===== src/rtl/seven_seg_pkg.sv =====
`default_nettype none
// ============================================================================
//  Module      : seven_seg_pkg
//  Description : Shared types and constants for the multiplexed seven-segment
//                display driver: segment bit indices, the seg_t bus type and
//                the active-high hex-to-segment table.
//  Revision    : 1.0 - initial release
// ============================================================================
package seven_seg_pkg;

    // One bit per segment, bit0 = a ... bit6 = g.
    typedef logic [6:0] seg_t;

    localparam int SEG_A = 0;
    localparam int SEG_B = 1;
    localparam int SEG_C = 2;
    localparam int SEG_D = 3;
    localparam int SEG_E = 4;
    localparam int SEG_F = 5;
    localparam int SEG_G = 6;

    // Active-high glyphs for 0..F (lower-case b and d so they differ from 8/0).
    localparam seg_t c_hex_table [16] = '{
        7'h3F,  // 0 : a b c d e f
        7'h06,  // 1 : b c
        7'h5B,  // 2 : a b d e g
        7'h4F,  // 3 : a b c d g
        7'h66,  // 4 : b c f g
        7'h6D,  // 5 : a c d f g
        7'h7D,  // 6 : a c d e f g
        7'h07,  // 7 : a b c
        7'h7F,  // 8 : all
        7'h6F,  // 9 : a b c d f g
        7'h77,  // A : a b c e f g
        7'h7C,  // b : c d e f g
        7'h39,  // C : a d e f
        7'h5E,  // d : b c d e g
        7'h79,  // E : a d e f g
        7'h71   // F : a e f g
    };

endpackage
`default_nettype wire


===== src/rtl/seven_seg_scan_if.sv =====
`default_nettype none
// ============================================================================
//  Module      : seven_seg_scan_if
//  Description : Bundle between user logic and the display driver.
//                master : user side (drives load/value/dp_in/lz_en,
//                         observes the scan outputs)
//                slave  : display driver side
//                Ports  : load, value[4*DIGITS], dp_in[DIGITS], lz_en,
//                         seg[7], dp, an[DIGITS], frame, pending
//  Revision    : 1.0 - initial release
// ============================================================================
interface seven_seg_scan_if
    import seven_seg_pkg::*;
#(
    parameter int DIGITS = 4
);
    logic                  load;
    logic [4*DIGITS-1:0]   value;
    logic [DIGITS-1:0]     dp_in;
    logic                  lz_en;
    seg_t                  seg;
    logic                  dp;
    logic [DIGITS-1:0]     an;
    logic                  frame;
    logic                  pending;

    modport master (
        output load, value, dp_in, lz_en,
        input  seg, dp, an, frame, pending
    );

    modport slave (
        input  load, value, dp_in, lz_en,
        output seg, dp, an, frame, pending
    );

endinterface
`default_nettype wire


===== src/rtl/seven_seg_hex.sv =====
`default_nettype none
// ============================================================================
//  Module      : seven_seg_hex
//  Description : Combinational nibble to active-high segment decode.
//                Ports : i_nibble[4] in, o_seg[7] out (bit0 = a)
//  Revision    : 1.0 - initial release
// ============================================================================
module seven_seg_hex
    import seven_seg_pkg::*;
(
    input  wire logic [3:0] i_nibble,
    output seg_t            o_seg
);

    always_comb begin
        o_seg = c_hex_table[i_nibble];
    end

endmodule
`default_nettype wire


===== src/rtl/seven_seg_scan.sv =====
`default_nettype none
// ============================================================================
//  Module      : seven_seg_scan
//  Description : Multiplexed N-digit seven-segment driver. Captures a hex
//                value into a pending register and commits it to the display
//                register only at the scan wrap, so a frame never tears.
//                Supports leading-zero blanking, a one-cycle dead time at the
//                end of every digit slot and selectable output polarity.
//                Ports : clk, rst (sync, active-high),
//                        bus (seven_seg_scan_if.slave):
//                          load, value, dp_in, lz_en  -> in
//                          seg, dp, an, frame, pending -> out
//  Revision    : 1.0 - initial release
// ============================================================================
module seven_seg_scan
    import seven_seg_pkg::*;
#(
    parameter int DIGITS     = 4,
    parameter int DIV        = 1000,
    parameter int ACTIVE_LOW = 1
)(
    input  wire logic          clk,
    input  wire logic          rst,
    seven_seg_scan_if.slave    bus
);

    localparam int c_cnt_w = $clog2(DIV);
    localparam int c_idx_w = (DIGITS > 1) ? $clog2(DIGITS) : 1;

    // ------------------------------------------------------------------
    // Blank mask: digit i is dark when it and every digit to its left are
    // zero. Digit 0 is never blanked so a zero value still shows "0".
    // ------------------------------------------------------------------
    function automatic logic [DIGITS-1:0] blank_mask(
        input logic [4*DIGITS-1:0] val,
        input logic                lz
    );
        logic [DIGITS-1:0] m;
        logic              all_zero;
        m        = '0;
        all_zero = 1'b1;
        for (int i = DIGITS - 1; i >= 1; i--) begin
            all_zero = all_zero & (val[4*i +: 4] == 4'h0);
            m[i]     = lz & all_zero;
        end
        return m;
    endfunction

    // Scan state
    logic [c_cnt_w-1:0]   r_cnt;
    logic [c_idx_w-1:0]   r_idx;

    // Pending (staging) and display registers
    logic [4*DIGITS-1:0]  r_pend_val;
    logic [DIGITS-1:0]    r_pend_dp;
    logic                 r_pend_lz;
    logic                 r_pend_valid;
    logic [4*DIGITS-1:0]  r_disp_val;
    logic [DIGITS-1:0]    r_disp_dp;
    logic [DIGITS-1:0]    r_blank;

    // Output registers (already polarity adjusted)
    seg_t                 r_seg;
    logic                 r_dp;
    logic [DIGITS-1:0]    r_an;
    logic                 r_commit_d;
    logic                 r_frame;

    logic                 w_slot_end;
    logic                 w_wrap;
    logic                 w_do_commit;
    logic [4*DIGITS-1:0]  w_src_val;
    logic [DIGITS-1:0]    w_src_dp;
    logic                 w_src_lz;
    logic [3:0]           w_nibble;
    seg_t                 w_hex_seg;
    seg_t                 w_seg_ah;
    logic                 w_dp_ah;
    logic [DIGITS-1:0]    w_an_ah;
    seg_t                 w_seg_pol;
    logic                 w_dp_pol;
    logic [DIGITS-1:0]    w_an_pol;
    seg_t                 w_seg_idle;
    logic                 w_dp_idle;
    logic [DIGITS-1:0]    w_an_idle;

    assign w_slot_end = (r_cnt == c_cnt_w'(DIV - 1));
    assign w_wrap     = w_slot_end && (r_idx == c_idx_w'(DIGITS - 1));

    // A load coinciding with the wrap bypasses the pending register so the
    // newest value is what the next frame shows.
    assign w_src_val   = bus.load ? bus.value : r_pend_val;
    assign w_src_dp    = bus.load ? bus.dp_in : r_pend_dp;
    assign w_src_lz    = bus.load ? bus.lz_en : r_pend_lz;
    assign w_do_commit = w_wrap && (bus.load || r_pend_valid);

    // ------------------------------------------------------------------
    // Prescaler and digit index
    // ------------------------------------------------------------------
    always_ff @(posedge clk) begin
        if (rst) begin
            r_cnt <= '0;
            r_idx <= '0;
        end else if (w_slot_end) begin
            r_cnt <= '0;
            r_idx <= w_wrap ? '0 : r_idx + c_idx_w'(1);
        end else begin
            r_cnt <= r_cnt + c_cnt_w'(1);
        end
    end

    // ------------------------------------------------------------------
    // Pending register: last load before the wrap wins.
    // ------------------------------------------------------------------
    always_ff @(posedge clk) begin
        if (rst) begin
            r_pend_val   <= '0;
            r_pend_dp    <= '0;
            r_pend_lz    <= 1'b0;
            r_pend_valid <= 1'b0;
        end else if (w_wrap) begin
            r_pend_valid <= 1'b0;
        end else if (bus.load) begin
            r_pend_val   <= bus.value;
            r_pend_dp    <= bus.dp_in;
            r_pend_lz    <= bus.lz_en;
            r_pend_valid <= 1'b1;
        end
    end

    // ------------------------------------------------------------------
    // Display register and blank mask, updated only at the commit point.
    // ------------------------------------------------------------------
    always_ff @(posedge clk) begin
        if (rst) begin
            r_disp_val <= '0;
            r_disp_dp  <= '0;
            r_blank    <= '0;
        end else if (w_do_commit) begin
            r_disp_val <= w_src_val;
            r_disp_dp  <= w_src_dp;
            r_blank    <= blank_mask(w_src_val, w_src_lz);
        end
    end

    // ------------------------------------------------------------------
    // Active-digit selection and decode (single shared decoder)
    // ------------------------------------------------------------------
    assign w_nibble = r_disp_val[{r_idx, 2'b00} +: 4];

    seven_seg_hex u_hex (
        .i_nibble (w_nibble),
        .o_seg    (w_hex_seg)
    );

    // The last cycle of each slot turns everything off so the segment bus
    // can change without ghosting onto the neighbouring digit.
    always_comb begin
        w_seg_ah = w_hex_seg;
        w_dp_ah  = r_disp_dp[r_idx];
        w_an_ah  = DIGITS'(1) << r_idx;
        if (w_slot_end) begin
            w_seg_ah = '0;
            w_dp_ah  = 1'b0;
            w_an_ah  = '0;
        end else if (r_blank[r_idx]) begin
            w_seg_ah = '0;
            w_dp_ah  = 1'b0;
        end
    end

    // ------------------------------------------------------------------
    // Output polarity
    // ------------------------------------------------------------------
    if (ACTIVE_LOW != 0) begin : g_active_low
        assign w_seg_pol  = ~w_seg_ah;
        assign w_dp_pol   = ~w_dp_ah;
        assign w_an_pol   = ~w_an_ah;
        assign w_seg_idle = '1;
        assign w_dp_idle  = 1'b1;
        assign w_an_idle  = '1;
    end else begin : g_active_high
        assign w_seg_pol  = w_seg_ah;
        assign w_dp_pol   = w_dp_ah;
        assign w_an_pol   = w_an_ah;
        assign w_seg_idle = '0;
        assign w_dp_idle  = 1'b0;
        assign w_an_idle  = '0;
    end

    // frame is delayed twice from the wrap so it lines up with the first
    // registered output of digit 0 in the new frame.
    always_ff @(posedge clk) begin
        if (rst) begin
            r_seg      <= w_seg_idle;
            r_dp       <= w_dp_idle;
            r_an       <= w_an_idle;
            r_commit_d <= 1'b0;
            r_frame    <= 1'b0;
        end else begin
            r_seg      <= w_seg_pol;
            r_dp       <= w_dp_pol;
            r_an       <= w_an_pol;
            r_commit_d <= w_wrap;
            r_frame    <= r_commit_d;
        end
    end

    assign bus.seg     = r_seg;
    assign bus.dp      = r_dp;
    assign bus.an      = r_an;
    assign bus.frame   = r_frame;
    assign bus.pending = r_pend_valid;

endmodule
`default_nettype wire


===== src/flat_wrapper.sv =====
// flat-port wrapper written by rule: the top's interface ports become plain ports
module seven_seg_scan_flat import seven_seg_pkg::*;
#(
    parameter int DIGITS     = 4,
    parameter int DIV        = 1000,
    parameter int ACTIVE_LOW = 1
)
  (clk, rst, bus_load, bus_value, bus_dp_in, bus_lz_en, bus_seg, bus_dp, bus_an, bus_frame, bus_pending);
  seven_seg_scan_if #(.DIGITS(DIGITS)) bus_i ();
  input  wire logic clk;
  input  wire logic rst;
  input wire logic [$bits(bus_i.load)-1:0] bus_load;
  input wire logic [$bits(bus_i.value)-1:0] bus_value;
  input wire logic [$bits(bus_i.dp_in)-1:0] bus_dp_in;
  input wire logic [$bits(bus_i.lz_en)-1:0] bus_lz_en;
  output wire logic [$bits(bus_i.seg)-1:0] bus_seg;
  output wire logic [$bits(bus_i.dp)-1:0] bus_dp;
  output wire logic [$bits(bus_i.an)-1:0] bus_an;
  output wire logic [$bits(bus_i.frame)-1:0] bus_frame;
  output wire logic [$bits(bus_i.pending)-1:0] bus_pending;
  assign bus_i.load = bus_load;
  assign bus_i.value = bus_value;
  assign bus_i.dp_in = bus_dp_in;
  assign bus_i.lz_en = bus_lz_en;
  assign bus_seg = bus_i.seg;
  assign bus_dp = bus_i.dp;
  assign bus_an = bus_i.an;
  assign bus_frame = bus_i.frame;
  assign bus_pending = bus_i.pending;
  seven_seg_scan #(.DIGITS(DIGITS), .DIV(DIV), .ACTIVE_LOW(ACTIVE_LOW)) u_core (.clk(clk), .rst(rst), .bus(bus_i));
endmodule

===== config.mk =====
export PLATFORM = asap7
export DESIGN_NAME = seven_seg_scan_flat
export DESIGN_NICKNAME = d
export VERILOG_FILES = /design/src/rtl/seven_seg_pkg.sv /design/src/rtl/seven_seg_scan_if.sv /design/src/rtl/seven_seg_hex.sv /design/src/rtl/seven_seg_scan.sv /design/src/flat_wrapper.sv
export SDC_FILE = /design/constraint.sdc
export NUM_CORES = 1
export LEC_CHECK = 0
export ABC_AREA = 1
export BUFFER_PORTS_ARGS = -buffer_cell BUFx2_ASAP7_75t_R
export CORE_MARGIN = 1.2
export CORE_UTILIZATION = 37
export CORNER = TC
export CTS_CLUSTER_DIAMETER = 8
export DETAILED_ROUTE_END_ITERATION = 8
export MAX_ROUTING_LAYER = M5
export SYNTH_ARGS = -nofsm -noshare
export SYNTH_HDL_FRONTEND = slang
export SYNTH_SLANG_ARGS = --single-unit

===== constraint.sdc =====
# times in ps, capacitances in fF
create_clock -name clk -period 620 [get_ports clk]
set_clock_uncertainty 20 [all_clocks]
set_input_delay 31 -clock clk [delete_from_list [all_inputs] [get_ports clk]]
set_output_delay 31 -clock clk [all_outputs]
set_load 1 [all_outputs]

==> results of run 1 <==
-- cells in the mapped netlist --
master,count
XOR2x2,2
OR2x2,5
AO22x1,2
BUFx3,4
OR4x1,1
INVx5,1
INVx1,56
AND2x2,8
BUFx6f,3
INVx2,3
AND3x1,11
OAI22x1,21
AOI22x1,3
OA21x2,26
AOI21x1,35
OR3x1,17
DFFHQNx1,71
INVx4,2
NAND3x1,4
AND4x1,1
BUFx2,11
NOR2x1,36
NAND2x2,3
AO21x1,7
NAND3x2,1
NOR2x2,6
NAND2x1,64
BUFx12f,3
OAI21x1,17
-- metal layers --
layer  global-route usage  routed length [um]  up-vias
M1                      -                   -     1483
M2                 0.1319                 400     1764
M3                0.09305                 376      114
M4                0.02255                  57       19
M5                0.01726                  19        0
M6                      -                   0        0
M7                      -                   0        -
-- critical path, delay by kind of cell, from the launching register on --
| family | cells | cell delay, ps |
|---|---|---|
| AOI/OAI and AO/OA | 1 | 40 |
| DFF | 1 | 135 |
| and+or+nand+nor | 3 | 215 |
-- final cells by class --
type | instances | area (um2)
fillers | 691 | 81.27
multi-input cells | 270 | 28.20
flip-flops and latches | 71 | 20.70
repair buffers | 69 | 5.045
inverters | 62 | 2.901
well taps | 88 | 2.566
clock buffers | 14 | 2.231
clock inverters | 2 | 0.1458
-- path summary, 6_finish.rpt --
path                startpoint                    to  slack (ps)
min               bus_value[6]  u_core.r_pend_val[6]           3
max            u_core.r_idx[0]  u_core.r_pend_val[2]         187
max reg2reg    u_core.r_idx[0]  u_core.r_pend_val[2]         187
min reg2reg  u_core.r_commit_d      u_core.bus.frame          30
-- cells by family after synthesis --
family | after synthesis | share of synthesized area
and+or+nand+nor | 157 | 0.2729
xor gates and xnor gates | 2 | 0.005920
AOI/OAI and AO/OA | 111 | 0.2417
DFF | 71 | 0.3821
buffers and inverters | 83 | 0.09742
-- registers in the layout (all words and copies together), names as in the netlist, 2 cells and up --
register	count
u_core.r_disp_val	16
u_core.r_pend_val	16
u_core.r_cnt	10
u_core.bus.seg	7
u_core.bus.an	4
u_core.r_disp_dp	4
u_core.r_pend_dp	4
u_core.r_blank	3
u_core.r_idx	2
-- power breakdown --
part	internal [uW]	switching [uW]	leakage, uW	total [uW]
sequential	138	2.48	0.0157	140
combinational	11.6	14.0	0.0352	25.6
clock	71.8	49.5	0.00324	121
-- per-stage QoR --
| step | util | instances | worst slack [ps] | power, uW | hold slack (ps) |
|---|---|---|---|---|---|
| final | 0.4319 | 576 | 186.8 | 287.1 | 3.162 |
| after global routing | 0.4319 | 576 | 164.4 | 295.1 | 0.1043 |
| after CTS | 0.4309 | 574 | 185.9 | 288.9 | 0.1042 |
| after detailed placement | 0.3995 | 529 | 193.1 | 168.3 | 29.72 |
| after global placement | 0.3995 | 529 | 198.8 | 168.1 | 29.76 |
| after floorplan | - | 424 | 327.8 | 163.9 | 28.70 |
-- what timing repair did --
item                                   4_1_cts  5_1_grt
endpoints found under the hold margin       26        2
hold buffers                                29        2
setup buffers                                0        0
==> qor.txt, run 1 <==
Status: finished, final reports clean
RSZ-0062 raised after global routing: false
Fmax: 2309 MHz
Critical Path Max Stage Delay: 135 ps
Skew-Pair Late Insertion Delay: 63 ps
Power Density: 4646 nW/um2
Layout Nets: 507
CTS tree: done
Clock slew seen by the registers of the worst setup and hold paths: 24 ps
DRT Pass-1 Iters: 2
Yosys reg bits: 71
First-pass GRT wire length: 1481 um
Slew margin rel.: 0.2322
Syn_area_per_cell: 0.1278 um2
Gr usage total: 0.07007
Dpl hpwl: 643.5 um
Slew Viols, Final: 0
Cell area after layout: 61.79 um2
DRT Wirelength: 854 um
Die height: 14.50 um
Leading area contributor after synthesis: DFFHQNx1
Largest net degree at the start of global routing: 44
Distinct cell type count after synthesis: 29
Worst setup EP type: flip-flop
IO Pins: 38
Net count after synthesis: 448
Yosys warnings: 1
Avg WL per Cell: 1.483 um
Synth area leaders: DFFHQNx1 (38%), NAND2x1 (10%), AOI21x1 (7.5%), NOR2x1 (5.8%), OAI22x1 (5.7%)
Core box area: 143.1 um2
Setup crit start kind: flip-flop
DR vias/cell: 5.868
Most frequent cells in the layout: DFFHQNx1 (71), BUFx2 (68), NAND2x1 (64)
R2r worst-path depth: 4
Sequential area share after synthesis: 0.3821
Port bufs: 37
CTS sink cnt: 71
N_diodes: 0
Max Cap Viol: 0
Critical path, cell by cell: NOR2x2 -> NAND3x2 -> NAND2x1 -> OAI22x1
Most common cell after layout, fill and taps aside: DFFHQNx1
Endpoints failing hold: 0
Vias in the first global route: 3168
CP max-delay cell: DFFHQNx1
Row count: 44
# H-tree levels: 3
Mapped Area: 54.18 um2
Path type of the worst min-delay path: input pin to flip-flop
Setup_tns: 0 ps
Initial DRC count: 49
DP Area: 57.15 um2
Die area: 210.3 um2
Post-DRT Antenna Nets: 0
Worst slew pin tran: 245.7 ps
Critical Path RT: 647 ps
Crit path DAT: 460 ps
Gpl congestion: 0.5751
Clock Tree Root: BUFx4
Leak: 0.05412 uW
Ratio of cells with drive above 1 in the final layout: 0.2910
Maximum vdd drop: 1.413 mV
Layout area overhead: 14.05%
DRC: 0
Share of the synthesized area in the top cell type: 0.3821
Die X: 14.50 um
Tcrit/Tclk final: 0.6987
GRT overflow: 0
Starting density of the core: 0.3787
Worst Hold Path Cells: 5
Max FO, Critical Path: 22
Post-route minimum period: 433.2 ps
Clock buffer depth: 2
CTS buffer count: 9
Cell count after synthesis: 424
Critical path class: flip-flop to flip-flop
Final setup vio count: 0
Post-cts resize count: 0
Vias: 3380
No activity file was read; power rests on OpenSTA's default activity.
==> run 2, diff against run 1 <==
- ABC_AREA: 1 -> 0
- clock period: 620 -> 395 ps (I/O delays scaled with it)
==> run 2 against run 1 <==
Non-clock buffer count increased by 41. Synthesized area decreased by 7.7%. Fmax increased by 20%. Setup slack got worse by 150 ps. Register-to-register slack got worse by 150 ps. Critical path type unchanged.
==> qor.txt, run 2 <==
Path type of the worst min-delay path: input pin to flip-flop (unchanged)
# H-tree levels: 3 (unchanged)
Synth area leaders: DFFHQNx1 (41%), AND2x2 (6.6%), OA211x2 (6.1%), NAND2x1 (5.8%), AO21x1 (4.7%) (was DFFHQNx1 (38%), NAND2x1 (10%), AOI21x1 (7.5%), NOR2x1 (5.8%), OAI22x1 (5.7%))
Skew-Pair Late Insertion Delay: 63 ps (about the same)
Async SR Flop Fraction: 0 (unchanged)
Initial DRC count: 102 (was 49)
Reg area: 20.70 um2 (unchanged)
Worst setup EP type: flip-flop (unchanged)
Sequential share of power: 0.513 (was 0.488)
Largest net degree at the start of global routing: 45 (was 44)
Vias in the first global route: 3246 (was 3168)
Row count: 42 (was 44)
CTS sink cnt: 71 (unchanged)
Cell count after synthesis: 373 (was 424)
DRT Pass-1 Iters: 3 (was 2)
CP bufs+invs: 1 (was 0)
Ratio of cells with drive above 1 in the final layout: 0.4578 (was 0.2910)
CP max-delay cell: DFFHQNx1 (unchanged)
Top cells by count, synth: DFFHQNx1 (71), INVx1 (45), AND2x2 (38), NAND2x1 (33), AO21x1 (27) (was DFFHQNx1 (71), NAND2x1 (64), INVx1 (56), NOR2x1 (36), AOI21x1 (35))
Yosys warnings: 1 (unchanged)
Share of the synthesized area in the top cell type: 0.4141 (was 0.3821)
Slew Viols, Final: 0 (unchanged)
Cell area after layout: 60.01 um2 (was 61.79 um2)
Clock Tree Root: BUFx4 (unchanged)
Post-DRT Antenna Nets: 0 (unchanged)
Critical Path Max Stage Delay: 69 ps (was 135 ps)
Power Density: 7121 nW/um2 (was 4646 nW/um2)
Port bufs: 37 (unchanged)
Clock buffer depth: 2 (unchanged)
Gr usage total: 0.07384 (was 0.07007)
Die X: 14.02 um (was 14.50 um)
DP Area: 53.30 um2 (was 57.15 um2)
R2r worst-path depth: 6 (was 4)
Clk pwr share: 0.382 (was 0.423)
Top_reg_cell synth: DFFHQNx1 (unchanged)
Layout fillers: 643 (was 691)
Final setup vio count: 0 (unchanged)
Yosys reg bits: 71 (unchanged)
Gpl congestion: 0.5764 (was 0.5751)
Setup_tns: 0 ps (unchanged)
IO Pins: 38 (unchanged)
Most frequent cells in the layout: BUFx2 (105), DFFHQNx1 (71), INVx1 (45) (was DFFHQNx1 (71), BUFx2 (68), NAND2x1 (64))
Final design utilization: 0.4579 (was 0.4319)
Die area: 196.7 um2 (was 210.3 um2)
Worst Hold Path Cells: 5 (unchanged)
DR vias/cell: 6.292 (was 5.868)
Leak: 0.05484 uW (was 0.05412 uW)
Critical path class: flip-flop to flip-flop (unchanged)
Die height: 14.02 um (was 14.50 um)
Dpl hpwl: 598.4 um (was 643.5 um)
Avg WL per Cell: 1.547 um (was 1.483 um)
Slew margin rel.: 0.6759 (was 0.2322)
Critical Path RT: 435 ps (was 647 ps)
Core box area: 131.0 um2 (was 143.1 um2)
Vias: 3511 (was 3380)
Crit path DAT: 403 ps (was 460 ps)
Maximum vdd drop: 2.515 mV (was 1.413 mV)
CTS tree: done (unchanged)
M3 WL post-DR: 389 um (was 376 um)
Cell Int Power: 331.8 uW (was 221.0 uW)
Comb pwr share: 0.105 (was 0.089)
Sw Share: 0.2235 (was 0.2298)
Largest registers: u_core.r_disp_val: 16 flops, u_core.r_pend_val: 16 flops, u_core.r_cnt: 10 flops (unchanged)
Clock slew seen by the registers of the worst setup and hold paths: 22 ps (was 24 ps)
Most common cell after layout, fill and taps aside: BUFx2 (was DFFHQNx1)
N_diodes: 0 (unchanged)
Crit-path leading delay family: simple AND/OR/NAND/NOR gates (unchanged)
Layout Nets: 493 (was 507)
DR WL M4: 51 um (was 57 um)
Distinct cell type count after synthesis: 36 (was 29)
Worst slew pin tran: 103.7 ps (was 245.7 ps)
DRC: 0 (unchanged)
Max FO, Critical Path: 23 (was 22)
Syn_area_per_cell: 0.1340 um2 (was 0.1278 um2)
Endpoints failing hold: 0 (unchanged)
Leading area contributor after synthesis: DFFHQNx1 (unchanged)
Tcrit/Tclk final: 0.9173 (was 0.6987)
Layout area overhead: 20.03% (was 14.05%)
DRT M2 WL: 397 um (was 400 um)
Status: finished, final reports clean (unchanged)
Sw Pwr: 95.53 uW (was 65.98 uW)
DRT Wirelength: 863 um (was 854 um)
Sequential area share after synthesis: 0.4141 (was 0.3821)
RSZ-0062 raised after global routing: false (unchanged)
Count leader, synth: DFFHQNx1 (unchanged)
Setup crit start kind: flip-flop (unchanged)
Starting density of the core: 0.3815 (was 0.3787)
Critical path, cell by cell: OR3x1 -> OR5x2 -> AND2x4 -> AO21x2 -> AO32x1 -> BUFx2 (was NOR2x2 -> NAND3x2 -> NAND2x1 -> OAI22x1)
Mapped Area: 50.00 um2 (was 54.18 um2)
Max Cap Viol: 0 (unchanged)
Instance count on the critical path: 6 (was 4)
Multi-input logic area: 24.61 um2 (was 28.20 um2)
First-pass GRT wire length: 1452 um (was 1481 um)
Post-route minimum period: 362.4 ps (was 433.2 ps)
CTS buffer count: 9 (unchanged)
GRT overflow: 0 (unchanged)
Net count after synthesis: 397 (was 448)
Fmax: 2760 MHz (was 2309 MHz)
## run 2: changes by cell type in the layout (fill, tap and decap cells not counted), moves of 12 or more
cell,change
AND2x2,+30
AO21x1,+20
AO32x1,+20
AOI21x1,-32
BUFx2,+37
NAND2x1,-31
NOR2x1,-30
OA211x2,+26
OA21x2,-23
OAI21x1,-12
OAI22x1,-21
## run 2: power groups by stage
stage	clock (uW)	sequential [uW]	combinational (uW)
6_report	163	219	44.9
5_1_grt	173	220	47.5
4_1_cts	166	219	45.0
3_5_place_dp	0	228	34.3
3_3_place_gp	0	228	34.2
2_1_floorplan	0	228	26.7
## run 2: final cells by class
| cell class | count | area share |
|---|---|---|
| well taps | 84 | 0.04082 |
| clock buffers | 15 | 0.03158 |
| clock inverters | 1 | 0.001215 |
| multi-input cells | 230 | 0.4101 |
| inverters | 47 | 0.03474 |
| flip-flops and latches | 71 | 0.3450 |
| repair buffers | 110 | 0.1365 |
## run 2: layer usage
layer | part of all wire | track usage
M6 | 0 | -
M2 | 0.46 | 0.1358
M3 | 0.45 | 0.1002
M4 | 0.059 | 0.01802
M5 | 0.028 | 0.02497
M7 | 0 | -
## run 2: worst paths after layout
| path | slack (ps) | start | endpoint |
|---|---|---|---|
| max | 33 | u_core.r_cnt[0] | u_core.r_pend_val[4] |
| max reg2reg | 33 | u_core.r_cnt[0] | u_core.r_pend_val[4] |
| min reg2reg | 29 | u_core.r_commit_d | u_core.bus.frame |
| min | 2 | rst | u_core.bus.frame |
## run 2: cells by family (layout without fill, tap and decap cells)
logic type	after synthesis	after routing	synth area share
buffers and inverters	72	173	0.09361
and+or+nand+nor	118	118	0.2158
DFF	71	71	0.4141
adders and majority gates	1	1	0.002625
xor gates and xnor gates	4	4	0.01283
AOI/OAI and AO/OA	107	107	0.2610
## run 2: stage by stage
step | hold WS (ps) | total power, uW | setup WS (ps) | instances
3_3_place_gp | 22.56 | 262.1 | 56.17 | 477
2_1_floorplan | -5.541 | 254.5 | 72.81 | 373
3_5_place_dp | 22.87 | 262.3 | 50.50 | 477
6_report | 2.233 | 427.4 | 32.65 | 558
5_1_grt | 0.1118 | 439.8 | 22.72 | 558
4_1_cts | 0.4498 | 429.9 | 36.11 | 558
## run 2: timing repair
item	in CTS	in global routing
hold buffers	65	0
setup buffers	0	0
hold endpoints to repair	27	0
resized for setup	0	0
setup endpoints to repair	0	0
## run 2: worst register-to-register path: cells and delay by family (launching register included)
kind | cells | stage delay, ps
DFF | 1 | 69
AOI/OAI and AO/OA | 2 | 99
buffers and inverters | 1 | 21
and+or+nand+nor | 3 | 152
